**config.mk**
```make
export PLATFORM = asap7
export DESIGN_NAME = frame_bank_sched
export DESIGN_NICKNAME = d
export VERILOG_FILES = /design/src/rtl/frame_bank_sched.sv
export SDC_FILE = /design/constraint.sdc
export NUM_CORES = 1
export LEC_CHECK = 0
export BUFFER_PORTS_ARGS = -buffer_cell BUFx2_ASAP7_75t_R
export CAP_MARGIN = 20
export CORE_MARGIN = 1
export CORE_UTILIZATION = 53
export CORNER = BC
export DETAILED_ROUTE_END_ITERATION = 8
export GPL_TIMING_DRIVEN = 0
export HOLD_SLACK_MARGIN = 5.0
export MAX_ROUTING_LAYER = M5
export PLACE_DENSITY = 0.95
export SYNTH_ARGS = -nofsm -noshare
export SYNTH_HDL_FRONTEND = slang
export SYNTH_SLANG_ARGS = --single-unit
```
**constraint.sdc**
```tcl
# times in ps, capacitances in fF
create_clock -name clk -period 745 [get_ports clk]
set_input_delay 74.5 -clock clk [delete_from_list [all_inputs] [get_ports clk]]
set_output_delay 74.5 -clock clk [all_outputs]
set_load 0.5 [all_outputs]
```
**src/rtl/frame_bank_sched.sv**
```systemverilog
// Triple-buffer frame scheduler: rotates writer/reader SDRAM banks and issues
// one-cycle address reload strobes to the frame writer and frame reader.
module frame_bank_sched #(
  parameter int          FRAME_WORDS = 307200,
  parameter logic [21:0] BANK_STRIDE = 22'h080000,
  parameter logic [21:0] BASE_ADDR   = 22'h000000
) (
  input  logic        clk,
  input  logic        rst_n,
  input  logic        sdram_init_done,
  input  logic        frame_write_done,
  input  logic        frame_read_done,
  output logic [21:0] wr_addr,
  output logic [21:0] wr_max_addr,
  output logic        wr_load,
  output logic [21:0] rd_addr,
  output logic [21:0] rd_max_addr,
  output logic        rd_load,
  output logic        data_valid,
  output logic [1:0]  wr_idx,
  output logic [1:0]  rd_idx,
  output logic [7:0]  drop_cnt,
  output logic [7:0]  repeat_cnt
);
  typedef enum logic [1:0] {WAIT_INIT, LOAD, STROBE, RUN} state_t;

  localparam logic [21:0] FRAME_LEN = 22'(FRAME_WORDS);

  state_t     state, state_next;
  logic [1:0] lat_idx, nxt_wr, nxt_rd, nxt_lat;
  logic       lat_fresh, nxt_fresh, have_frame, nxt_have;
  logic [7:0] nxt_drop, nxt_rep;
  logic       ev_wr_q, ev_rd_q, proc_ev, ev_w, ev_r;
  logic       rd_reload, wr_chg, wr_pend, rd_pend;

  function automatic logic [21:0] bank_base(input logic [1:0] idx);
    return BASE_ADDR + 22'(idx) * BANK_STRIDE;
  endfunction

  // Events are only consumed in RUN; latched pulses merge with live ones there.
  assign proc_ev = (state == RUN) && sdram_init_done;
  assign ev_w    = proc_ev && (ev_wr_q || frame_write_done);
  assign ev_r    = proc_ev && (ev_rd_q || frame_read_done);

  always_comb begin
    nxt_wr    = wr_idx;
    nxt_rd    = rd_idx;
    nxt_lat   = lat_idx;
    nxt_fresh = lat_fresh;
    nxt_have  = have_frame;
    nxt_drop  = drop_cnt;
    nxt_rep   = repeat_cnt;
    rd_reload = 1'b0;
    if (ev_w) begin
      if (!have_frame) begin
        nxt_have  = 1'b1;
        nxt_lat   = wr_idx;
        nxt_rd    = wr_idx;
        nxt_fresh = 1'b0;
        rd_reload = 1'b1;
      end else begin
        if (lat_fresh && drop_cnt != 8'hFF) nxt_drop = drop_cnt + 8'd1;
        nxt_lat   = wr_idx;
        nxt_fresh = 1'b1;
      end
    end
    // Reads before the first completed frame have nothing to display.
    if (ev_r && have_frame) begin
      rd_reload = 1'b1;
      if (nxt_fresh && nxt_lat != nxt_rd) begin
        nxt_rd    = nxt_lat;
        nxt_fresh = 1'b0;
      end else if (repeat_cnt != 8'hFF) begin
        nxt_rep = repeat_cnt + 8'd1;
      end
    end
    if (ev_w || (ev_r && have_frame)) begin
      if (nxt_lat != 2'd0 && nxt_rd != 2'd0)      nxt_wr = 2'd0;
      else if (nxt_lat != 2'd1 && nxt_rd != 2'd1) nxt_wr = 2'd1;
      else                                         nxt_wr = 2'd2;
    end
  end

  assign wr_chg = (nxt_wr != wr_idx);

  always_comb begin
    state_next = state;
    case (state)
      WAIT_INIT: if (sdram_init_done) state_next = LOAD;
      LOAD:      state_next = STROBE;
      STROBE:    state_next = RUN;
      RUN:       if (wr_chg || rd_reload) state_next = LOAD;
      default:   state_next = WAIT_INIT;
    endcase
    if (!sdram_init_done) state_next = WAIT_INIT;
  end

  assign wr_load = (state == STROBE) && wr_pend;
  assign rd_load = (state == STROBE) && rd_pend;

  always_ff @(posedge clk or negedge rst_n) begin
    if (!rst_n) begin
      state       <= WAIT_INIT;
      wr_idx      <= 2'd0;
      rd_idx      <= 2'd1;
      lat_idx     <= 2'd1;
      lat_fresh   <= 1'b0;
      have_frame  <= 1'b0;
      drop_cnt    <= 8'd0;
      repeat_cnt  <= 8'd0;
      ev_wr_q     <= 1'b0;
      ev_rd_q     <= 1'b0;
      wr_pend     <= 1'b0;
      rd_pend     <= 1'b0;
      data_valid  <= 1'b0;
      wr_addr     <= BASE_ADDR;
      wr_max_addr <= BASE_ADDR + FRAME_LEN;
      rd_addr     <= BASE_ADDR + BANK_STRIDE;
      rd_max_addr <= BASE_ADDR + BANK_STRIDE + FRAME_LEN;
    end else begin
      state      <= state_next;
      wr_idx     <= nxt_wr;
      rd_idx     <= nxt_rd;
      lat_idx    <= nxt_lat;
      lat_fresh  <= nxt_fresh;
      have_frame <= nxt_have;
      drop_cnt   <= nxt_drop;
      repeat_cnt <= nxt_rep;
      if (proc_ev) begin
        ev_wr_q <= 1'b0;
        ev_rd_q <= 1'b0;
      end else begin
        ev_wr_q <= ev_wr_q || frame_write_done;
        ev_rd_q <= ev_rd_q || frame_read_done;
      end
      // A fresh start after init always reloads both engines.
      if (state == WAIT_INIT) begin
        wr_pend <= 1'b1;
        rd_pend <= 1'b1;
      end else if (proc_ev) begin
        wr_pend <= wr_chg;
        rd_pend <= rd_reload;
      end
      // Addresses settle while in LOAD so they are stable under the strobe.
      if (state_next == LOAD) begin
        wr_addr     <= bank_base(nxt_wr);
        wr_max_addr <= bank_base(nxt_wr) + FRAME_LEN;
        rd_addr     <= bank_base(nxt_rd);
        rd_max_addr <= bank_base(nxt_rd) + FRAME_LEN;
      end
      if (!sdram_init_done)            data_valid <= 1'b0;
      else if (rd_load && have_frame)  data_valid <= 1'b1;
    end
  end
endmodule
```
==> impl_metrics.toml, run 1 <==
[status]
outcome = "finished clean"

[power]
cellLeakagePower_nw = 24.0
p_per_area_nw_per_um2 = 6510
power_w = 0.000286
irDropWorstVdd_mv = 1.71

[cts]
cts_buffers = 5
clk_pin_slew_ps = 23
h-tree-depth = 2
clock-sinks = 35
clockBufferDepth = 2
cts_tree = "built"
clock_latency_ps = 39
cts_setup_buffers = 0
clock-root-buffer = "BUFx2"
cts_resized = 0
cts_hold_buffers = 0

[global_routing]
grt_pass1_wl_um = 962
grt-ovfl-total = 0
grt_pass1_vias = 2353
grt_max_degree = 36
grt_usage_pct = 9.59

[yosys]
netlist_instances = 275
synth_comb_area_leader = "buffers and inverters"
synth_compound_area_share_pct = 13.0
synthesis.area_sq_um = 34.1
post_synth_fa_ha_maj_area_fraction_pct = 0
ys_types = 31
avgSynthCellArea_sq_um = 0.124
synth-seq-area-share_pct = 38.9
yosys_warnings = 1
synth-xor-area-share_pct = 5.81
ys_seq_elements = 35
synthSimpleGateAreaFrac_pct = 17.6

[layout]
nets = 435
drive_above_1_share_pct = 41.1
layout.cells.non_filler = 489
area_delta_synth_final_pct = 29.1
antennaDiodeCount = 0

[setup_path]
start_kind = "flop"
cp.arrival_ps = 317
worstPathMaxFanout = 8
cp-end-kind = "flop"
critPathRequiredTime_ps = 770
criticalPathCategory = "reg2reg"

[route]
drtAntennaViolNets = 0
wl_per_cell_um = 1.24
routed.top_layer = "M5"
vias_per_cell = 4.88
drtIter0Drc = 37
totalWireLength_um = 606
drt-m2-wl_um = 208
firstDrtPassIters = 4
dr_wl_m4_um = 67
m3_length_um = 281
vias = 2386
drc = 0

[flow_run]
cap_violations = 0

[timing]
clock_skew_ps = 3.78
finalSetupViolCount = 0
maxSlewHeadroom_pct = 63.8
worst_slack_ps = 454
worst_slew_pin_slew_ps = 116
hold_viol = 0
rsz0062_at_grt = "no"
max_freq_mhz = 3430
hold_ws_ps = 37.8
layout_min_cycle_time_ps = 291
finalMaxSlewViolations = 0
fin_tns_setup_ps = 0
period_share_pct = 39.1

[placement]
globalplace.congestion = 0.599
detailed_place_hpwl_um = 516
place_ws_ps = 424
portBuffers = 35
dp_cells = 481

[floorplanning]
start_util_pct = 54.5
num_rows = 29
fp.coreArea_sq_um = 62.6
die_h_um = 10.0
die_x_um = 10.0
ios = 116
die_area_sq_um = 100

[worst_hold_path]
hp-class = "reg2reg"
-- flip-flops by register name, indices dropped and copies added (netlist names) --
name	cells
rd_pend	1
wr_pend	1
ev_wr_q	1
have_frame	1
wr_idx	2
rd_idx	2
drop_cnt	8
ev_rd_q	1
lat_idx	2
rd_max_addr	2
wr_max_addr	2
state	2
lat_fresh	1
data_valid	1
repeat_cnt	8
-- through the flow --
step | util, % | instance area [sq um]
final | 70.4 | 44.0
after global routing | 70.4 | 44.0
after CTS | 70.4 | 44.0
after detailed placement | 69.2 | 43.3
after global placement | 69.2 | 43.3
after floorplan | - | 39.0
-- power breakdown --
part | switching [W] | internal (W)
Sequential | 0.0000236 | 0.0000938
Combinational | 0.0000528 | 0.0000715
Clock | 0.0000233 | 0.0000215
Total | 0.0000997 | 0.000187
-- path summary, 6_finish.rpt --
check                                   start  slack, ps             to  cells after the start
worst max-delay path                 state[0]        454  repeat_cnt[3]                      9
worst min-delay path            repeat_cnt[7]         38  repeat_cnt[7]                      1
worst max register to register       state[0]        454  repeat_cnt[3]                      9
worst min register to register  repeat_cnt[7]         38  repeat_cnt[7]                      1
max in group asynchronous               rst_n        641      rd_idx[0]                      1
min in group asynchronous               rst_n         53    drop_cnt[2]                      1
-- placed cells by master, fill, tap and decap left out --
master / netlist / layout
OA211x2: 5 / 5
INVx2: 1 / 1
XNOR2x1: 4 / 4
BUFx6f: 3 / 3
AOI211x1: 3 / 3
XNOR2x2: 8 / 8
AO221x1: 1 / 1
NAND2x1: 15 / 15
AND2x2: 9 / 9
OR3x2: 3 / 3
NOR2x1: 9 / 9
AOI21x1: 7 / 7
DFFASRHQNx1: 35 / 35
BUFx2: 86 / 128
OR4x2: 1 / 1
OR3x1: 5 / 5
AO21x1: 6 / 6
NAND3x1: 1 / 1
INVx3: 1 / 1
OR2x2: 4 / 4
OR3x4: 1 / 1
BUFx12: 0 / 1
OR5x1: 1 / 1
AND2x4: 1 / 1
OAI21x1: 4 / 4
AO211x2: 2 / 2
INVx1: 34 / 34
OA21x2: 9 / 9
AND3x1: 6 / 6
TIEHIx1: 1 / 43
TIELOx1: 1 / 72
OR4x1: 8 / 8
-- metal layers --
metal  track usage [%]  vias to the layer above
M2                14.6                     1159
M1                   -                      972
M7                   -                        -
M3                14.9                      186
M5                3.96                        0
M6                   -                        0
M4                2.73                       69
-- worst max-delay path, stage by stage (launching register included) --
cell,delay [ps]
DFFASRHQNx1,57
OR2x2,23
AOI211x1,22
AO21x1,30
OA211x2,29
OR4x1,31
AO221x1,26
BUFx6f,16
OR4x1,31
XNOR2x1,10
-- synthesized netlist by cell type, drive strengths merged --
cell type  number  area, sq um
TIEHI           1       0.0437
OR2             4        0.350
AOI21           7        0.816
OR4             9        0.933
NAND2          15         1.31
OA21            9        0.919
INV            36         1.62
AOI211          3        0.525
OA211           5        0.583
NAND3           1        0.160
BUF            89         6.71
AND2           10        0.933
AO21            6        0.525
AO221           1        0.146
AND3            6        0.525
DFFASRHQN      35         13.3
TIELO           1       0.0437
OAI21           4        0.467
OR3             9        0.875
XNOR2          12         1.98
OR5             1        0.117
NOR2            9        0.787
AO211           2        0.467
-- logic make-up (layout without fill, tap and decap cells) --
family / Yosys count / count (layout)
flops: 35 / 35
compound gates: 37 / 37
buf+inv: 125 / 168
xor+xnor: 12 / 12
simple gates: 64 / 64
other cells: 2 / 115
-- area by class of cell --
cell class / instances / area (sq um)
tap: 58 / 1.69
inverter: 36 / 1.62
clock buffer: 8 / 0.744
timing repair buffer: 35 / 2.55
fill: 377 / 18.5
buffer: 89 / 6.71
tie: 115 / 5.03
multi-input combinational: 113 / 12.4
sequential: 35 / 13.3
Note: power is estimated with default switching activity, not from simulation.
==> run 2, diff against run 1 <==
--- a/config.mk
+++ b/config.mk
@@ -8,13 +8,13 @@
 export BUFFER_PORTS_ARGS = -buffer_cell BUFx2_ASAP7_75t_R
 export CAP_MARGIN = 20
 export CORE_MARGIN = 1
-export CORE_UTILIZATION = 53
+export CORE_UTILIZATION = 45
 export CORNER = BC
 export DETAILED_ROUTE_END_ITERATION = 8
 export GPL_TIMING_DRIVEN = 0
 export HOLD_SLACK_MARGIN = 5.0
 export MAX_ROUTING_LAYER = M5
-export PLACE_DENSITY = 0.95
+export PLACE_DENSITY = 0.89
 export SYNTH_ARGS = -nofsm -noshare
 export SYNTH_HDL_FRONTEND = slang
 export SYNTH_SLANG_ARGS = --single-unit
==> constraint.sdc (replaced) <==
# times in ps, capacitances in fF
create_clock -name clk -period 265 [get_ports clk]
set_input_delay 26.5 -clock clk [delete_from_list [all_inputs] [get_ports clk]]
set_output_delay 26.5 -clock clk [all_outputs]
set_load 0.5 [all_outputs]
==> run 2 against run 1 <==
Net effect: the flow now finishes with violations (setup timing); highest routed layer unchanged; register-to-register slack lost 460 ps; critical path depth grew 1; clock-buffer cell count shrank 3; critical path type unchanged; largest cell class unchanged; sequential power grew to 2.8 times the previous value.
==> impl_metrics.toml, run 2 (synthesis results as in run 1) <==
[global_routing]
grt_usage_pct = 8.36
grt_pass1_vias = 2388
grt-ovfl-total = 0
grt_max_degree = 36
grt_pass1_wl_um = 955

[placement]
portBuffers = 35
dp_cells = 485
detailed_place_hpwl_um = 504
globalplace.congestion = 0.649

[layout]
layout_commonest_cell = "BUFx2"
area_delta_synth_final_pct = 33.5
layout.cells.non_filler = 509
drive_above_1_share_pct = 43.4
antennaDiodeCount = 0
nets = 451
mostFrequentLayoutCells = "BUFx2, TIELOx1, TIEHIx1"
top_regs = "drop_cnt (8), repeat_cnt (8)"

[timing]
finalMaxSlewViolations = 0
fin_tns_setup_ps = -4.24
layout_min_cycle_time_ps = 268
clock_skew_ps = 4.04
period_share_pct = 101
rsz0062_at_grt = "yes"
max_freq_mhz = 3740
worst_slew_pin_slew_ps = 113
maxSlewHeadroom_pct = 64.8
finalSetupViolCount = 4
hold_viol = 0
worst_slack_ps = -2.63

[cts]
cts_tree = "built"
clk_pin_slew_ps = 27
h-tree-depth = 2
clock-root-buffer = "BUFx2"
clockBufferDepth = 2
clock-sinks = 35
clock_latency_ps = 39
cts_buffers = 5

[setup_path]
criticalPathCategory = "reg2reg"
path_buf_inv = 2
rrSetupSlack_ps = -3
slowest_delay_ps = 47
critPathRequiredTime_ps = 293
cp.arrival_ps = 295
cp-end-kind = "flop"
worstPathMaxFanout = 8
reg2reg_depth = 10
rr_startpoint = "state[1]"
worstPathCellList = "OR2x2 -> AO211x2 -> BUFx6f -> NAND2x2 -> OA211x2 -> OR4x1 -> AO221x1 -> BUFx6f -> OR4x1 -> XNOR2x1"
reg2reg_to = "repeat_cnt[6]"
path_delay_family = "simple AND/OR/NAND/NOR gates"
start_kind = "flop"
critPathSlowestCell = "DFFASRHQNx1"

[status]
outcome = "finished with violations"
violations = "setup timing"

[route]
firstDrtPassIters = 4
drt-m2-wl_um = 212
totalWireLength_um = 606
drc = 0
wl_per_cell_um = 1.19
vias_per_cell = 4.83
m3_length_um = 285
drtAntennaViolNets = 0
vias = 2461
dr_wl_m4_um = 69
drtIter0Drc = 51

[power]
power_w = 0.000811
p_per_area_nw_per_um2 = 17800
irDropWorstVdd_mv = 4.29
cellLeakagePower_nw = 25.8

[floorplanning]
die_h_um = 10.7
ios = 116
num_rows = 31
fp.coreArea_sq_um = 72.3
start_util_pct = 47.2
die_x_um = 10.7
die_area_sq_um = 115

[worst_hold_path]
hp-class = "in2async"

[flow_run]
cap_violations = 0
==> run 2: worst register-to-register path: stages, from the launching register on <==
cell	delay [ps]
DFFASRHQNx1	47
OR2x2	20
AO211x2	22
BUFx6f	17
NAND2x2	10
OA211x2	28
OR4x1	30
AO221x1	26
BUFx6f	16
OR4x1	32
XNOR2x1	10
==> run 2: repair_timing <==
item | CTS | global route
pin swaps | 3 | 10
resized for setup | 0 | 0
hold buffers | 3 | 0
hold endpoints to repair | 4 | 0
setup endpoints to repair | 9 | 8
setup buffers | 7 | 6
==> run 2: area by class of cell <==
| cell class | count | area, sq um |
|---|---|---|
| inverters | 36 | 1.62 |
| fillers | 436 | 26.8 |
| clock buffers | 5 | 0.365 |
| well taps | 62 | 1.81 |
| clock inverters | 3 | 0.277 |
| repair buffers | 51 | 3.97 |
| plain buffers | 89 | 6.71 |
| tie cells | 115 | 5.03 |
| flip-flops and latches | 35 | 13.3 |
| multi-input cells | 113 | 12.5 |
==> run 2: worst max path at each step <==
stage	from	to	slack [ps]	cells past startpoint
6_report	state[1]	repeat_cnt[6]	-3	10
5_1_grt	state[0]	repeat_cnt[6]	-7	10
4_1_cts	state[0]	repeat_cnt[6]	-2	10
3_5_place_dp	state[0]	repeat_cnt[6]	-18	9
3_3_place_gp	state[0]	repeat_cnt[6]	-17	9
2_1_floorplan	state[0]	repeat_cnt[6]	-4	9
==> run 2: per-layer routing <==
| metal | vias to the layer above | part of all wire, % | global-route usage [%] |
|---|---|---|---|
| M7 | - | 0 | - |
| M6 | 0 | 0 | - |
| M5 | 0 | 6.4 | 2.48 |
| M4 | 60 | 11 | 2.88 |
| M3 | 187 | 47 | 13.0 |
| M2 | 1210 | 35 | 13.0 |
| M1 | 1004 | - | - |
==> run 2: power breakdown <==
| part | leakage (nW) | switching, W | internal (W) | total (W) |
|---|---|---|---|---|
| Sequential | 4.13 | 0.0000658 | 0.000264 | 0.000329 |
| Clock | 0.429 | 0.0000765 | 0.0000343 | 0.000111 |
| Combinational | 21.2 | 0.000153 | 0.000218 | 0.000371 |
| Total | 25.8 | 0.000295 | 0.000516 | 0.000811 |
==> run 2: metrics by stage <==
stage	util [%]	cell area (sq um)	hold WS (ps)	setup slack [ps]
finish	62.9	45.5	4.55	-2.63
CTS	62.2	45.0	5.15	-1.67
global route	62.9	45.5	5.98	-7.38
floorplan	-	39.1	0.708	-4.23
detailed placement	60.1	43.5	37.5	-18.1
global placement	60.1	43.5	37.0	-16.9
==> run 3, diff against run 2 <==
--- a/config.mk
+++ b/config.mk
@@ -6,7 +6,7 @@
 export NUM_CORES = 1
 export LEC_CHECK = 0
 export BUFFER_PORTS_ARGS = -buffer_cell BUFx2_ASAP7_75t_R
-export CAP_MARGIN = 20
+export CAP_MARGIN = 30
 export CORE_MARGIN = 1
 export CORE_UTILIZATION = 45
 export CORNER = BC
@@ -14,7 +14,8 @@
 export GPL_TIMING_DRIVEN = 0
 export HOLD_SLACK_MARGIN = 5.0
 export MAX_ROUTING_LAYER = M5
-export PLACE_DENSITY = 0.89
+export PLACE_DENSITY = 0.84
+export REMOVE_ABC_BUFFERS = 1
 export SYNTH_ARGS = -nofsm -noshare
 export SYNTH_HDL_FRONTEND = slang
 export SYNTH_SLANG_ARGS = --single-unit
==> run 3 against run 2 <==
Net effect: the flow still finishes with violations (setup timing); utilization fell by 8.3 points; maximum frequency fell by 2.5%; cell count fell by 16%; critical path type unchanged; sequential cell count did not move; highest routed layer unchanged; critical path depth fell by 2; register-to-register slack got worse by 7 ps; combinational power fell by 8.6%.
==> impl_metrics.toml, run 3 (synthesis results as in run 1) <==
[status]
outcome = "finished with violations"
violations = "setup timing"

[worst_hold_path]
hp-class = "in2async"

[setup_path]
critPathRequiredTime_ps = 290
criticalPathCategory = "reg2reg"
cp-end-kind = "flop"
worstPathMaxFanout = 7
cp.arrival_ps = 299
start_kind = "flop"

[floorplanning]
die_x_um = 10.7
start_util_pct = 47.2
fp.coreArea_sq_um = 72.3
num_rows = 31
die_area_sq_um = 115
ios = 116
die_h_um = 10.7

[flow_run]
cap_violations = 0

[global_routing]
grt_usage_pct = 8.38
grt_max_degree = 36
grt_pass1_vias = 2186
grt-ovfl-total = 0
grt_pass1_wl_um = 950

[cts]
clock-sinks = 35
clock_latency_ps = 38
h-tree-depth = 2
cts_buffers = 5
clock-root-buffer = "BUFx2"
clockBufferDepth = 2
cts_tree = "built"
clk_pin_slew_ps = 24

[layout]
layout.cells.non_filler = 426
area_delta_synth_final_pct = 15.9
finalCoreUtilization_pct = 54.7
top_regs = "drop_cnt (8), repeat_cnt (8)"
mostFrequentLayoutCells = "TIELOx1, BUFx2, TIEHIx1"
nets = 368
final_area_sq_um = 39.5
drive_above_1_share_pct = 30.5
antennaDiodeCount = 0
layout_commonest_cell = "TIELOx1"

[route]
drtAntennaViolNets = 0
vias = 2240
drc = 0
drtIter0Drc = 24
wl_per_cell_um = 1.45
totalWireLength_um = 619
firstDrtPassIters = 3
vias_per_cell = 5.26

[placement]
globalplace.congestion = 0.618
portBuffers = 35
placed_area_sq_um = 36.7
dp_cells = 396
detailed_place_hpwl_um = 480
place_ws_ps = -32.9

[timing]
finalSetupViolCount = 7
clock_skew_ps = 3.24
worst_slew_pin_slew_ps = 116
worst_slack_ps = -9.55
finalMaxSlewViolations = 0
maxSlewHeadroom_pct = 63.8
period_share_pct = 104
layout_min_cycle_time_ps = 275
fin_tns_setup_ps = -49.4
hold_viol = 0
max_freq_mhz = 3640
rsz0062_at_grt = "yes"

[power]
p_per_area_nw_per_um2 = 19900
cellLeakagePower_nw = 19.6
irDropWorstVdd_mv = 4.37
==> run 3: changes by cell type in the layout (fill, tap and decap cells not counted), sizes merged <==
cell	before	now
BUF	145	64
INV	39	36
AO211	2	3
==> run 3: report_power, final <==
part	internal [W]	total, W	leakage (nW)	switching, W
logic	0.000193	0.000339	14.9	0.000146
clock network	0.0000603	0.000125	0.533	0.0000645
registers	0.000262	0.000325	4.13	0.0000635
==> run 3: layout make-up <==
type / count / area, sq um
Tie cell: 115 / 5.03
Timing Repair Buffer: 56 / 4.40
Tap cell: 62 / 1.81
Inverter: 36 / 1.62
Sequential cell: 35 / 13.3
Fill cell: 426 / 32.8
Clock buffer: 8 / 0.744
Multi-Input combinational cell: 114 / 12.7
==> run 3: path summary, 6_finish.rpt <==
kind / startpoint / end / slack [ps] / cells past startpoint
min in group clk: sdram_init_done / state[1] / 12 / 3
min: rst_n / wr_pend / 5 / 1
max: state[1] / repeat_cnt[6] / -10 / 8
min reg2reg: repeat_cnt[7] / repeat_cnt[7] / 38 / 1
max in group asynchronous: rst_n / lat_idx[0] / 215 / 1
max reg2reg: state[1] / repeat_cnt[6] / -10 / 8
==> run 3: timing repair <==
action / CTS / global route
pin swaps: 11 / 7
endpoints found under the hold margin: 3 / 0
hold buffers: 3 / 0
endpoints found under the setup margin: 9 / 10
setup buffers: 10 / 8
gates cloned: 1 / 0
gates resized for setup: 1 / 0
==> run 3: metrics by stage <==
step,hold slack [ps],power [W]
5_1_grt,8.14,0.000820
6_report,5.29,0.000789
2_1_floorplan,0.708,0.000545
4_1_cts,7.80,0.000781
3_5_place_dp,37.5,0.000640
3_3_place_gp,37.0,0.000635
==> run 3: worst max-delay path, cell delays in order (launching register included) <==
cell and delay, ps:
DFFASRHQNx1 54, OR2x2 24, AO211x2 24, OA21x2 21, OA211x2 28, OR4x1 30, AO221x2 35, OR4x1 32
XNOR2x1 10
==> run 3: layer usage <==
metal,track usage (%),wire (um),vias up
M7,-,0,-
M6,-,0,0
M5,3.26,53,0
M4,3.17,77,61
M3,12.4,276,176
M2,12.9,212,1163
M1,-,-,840
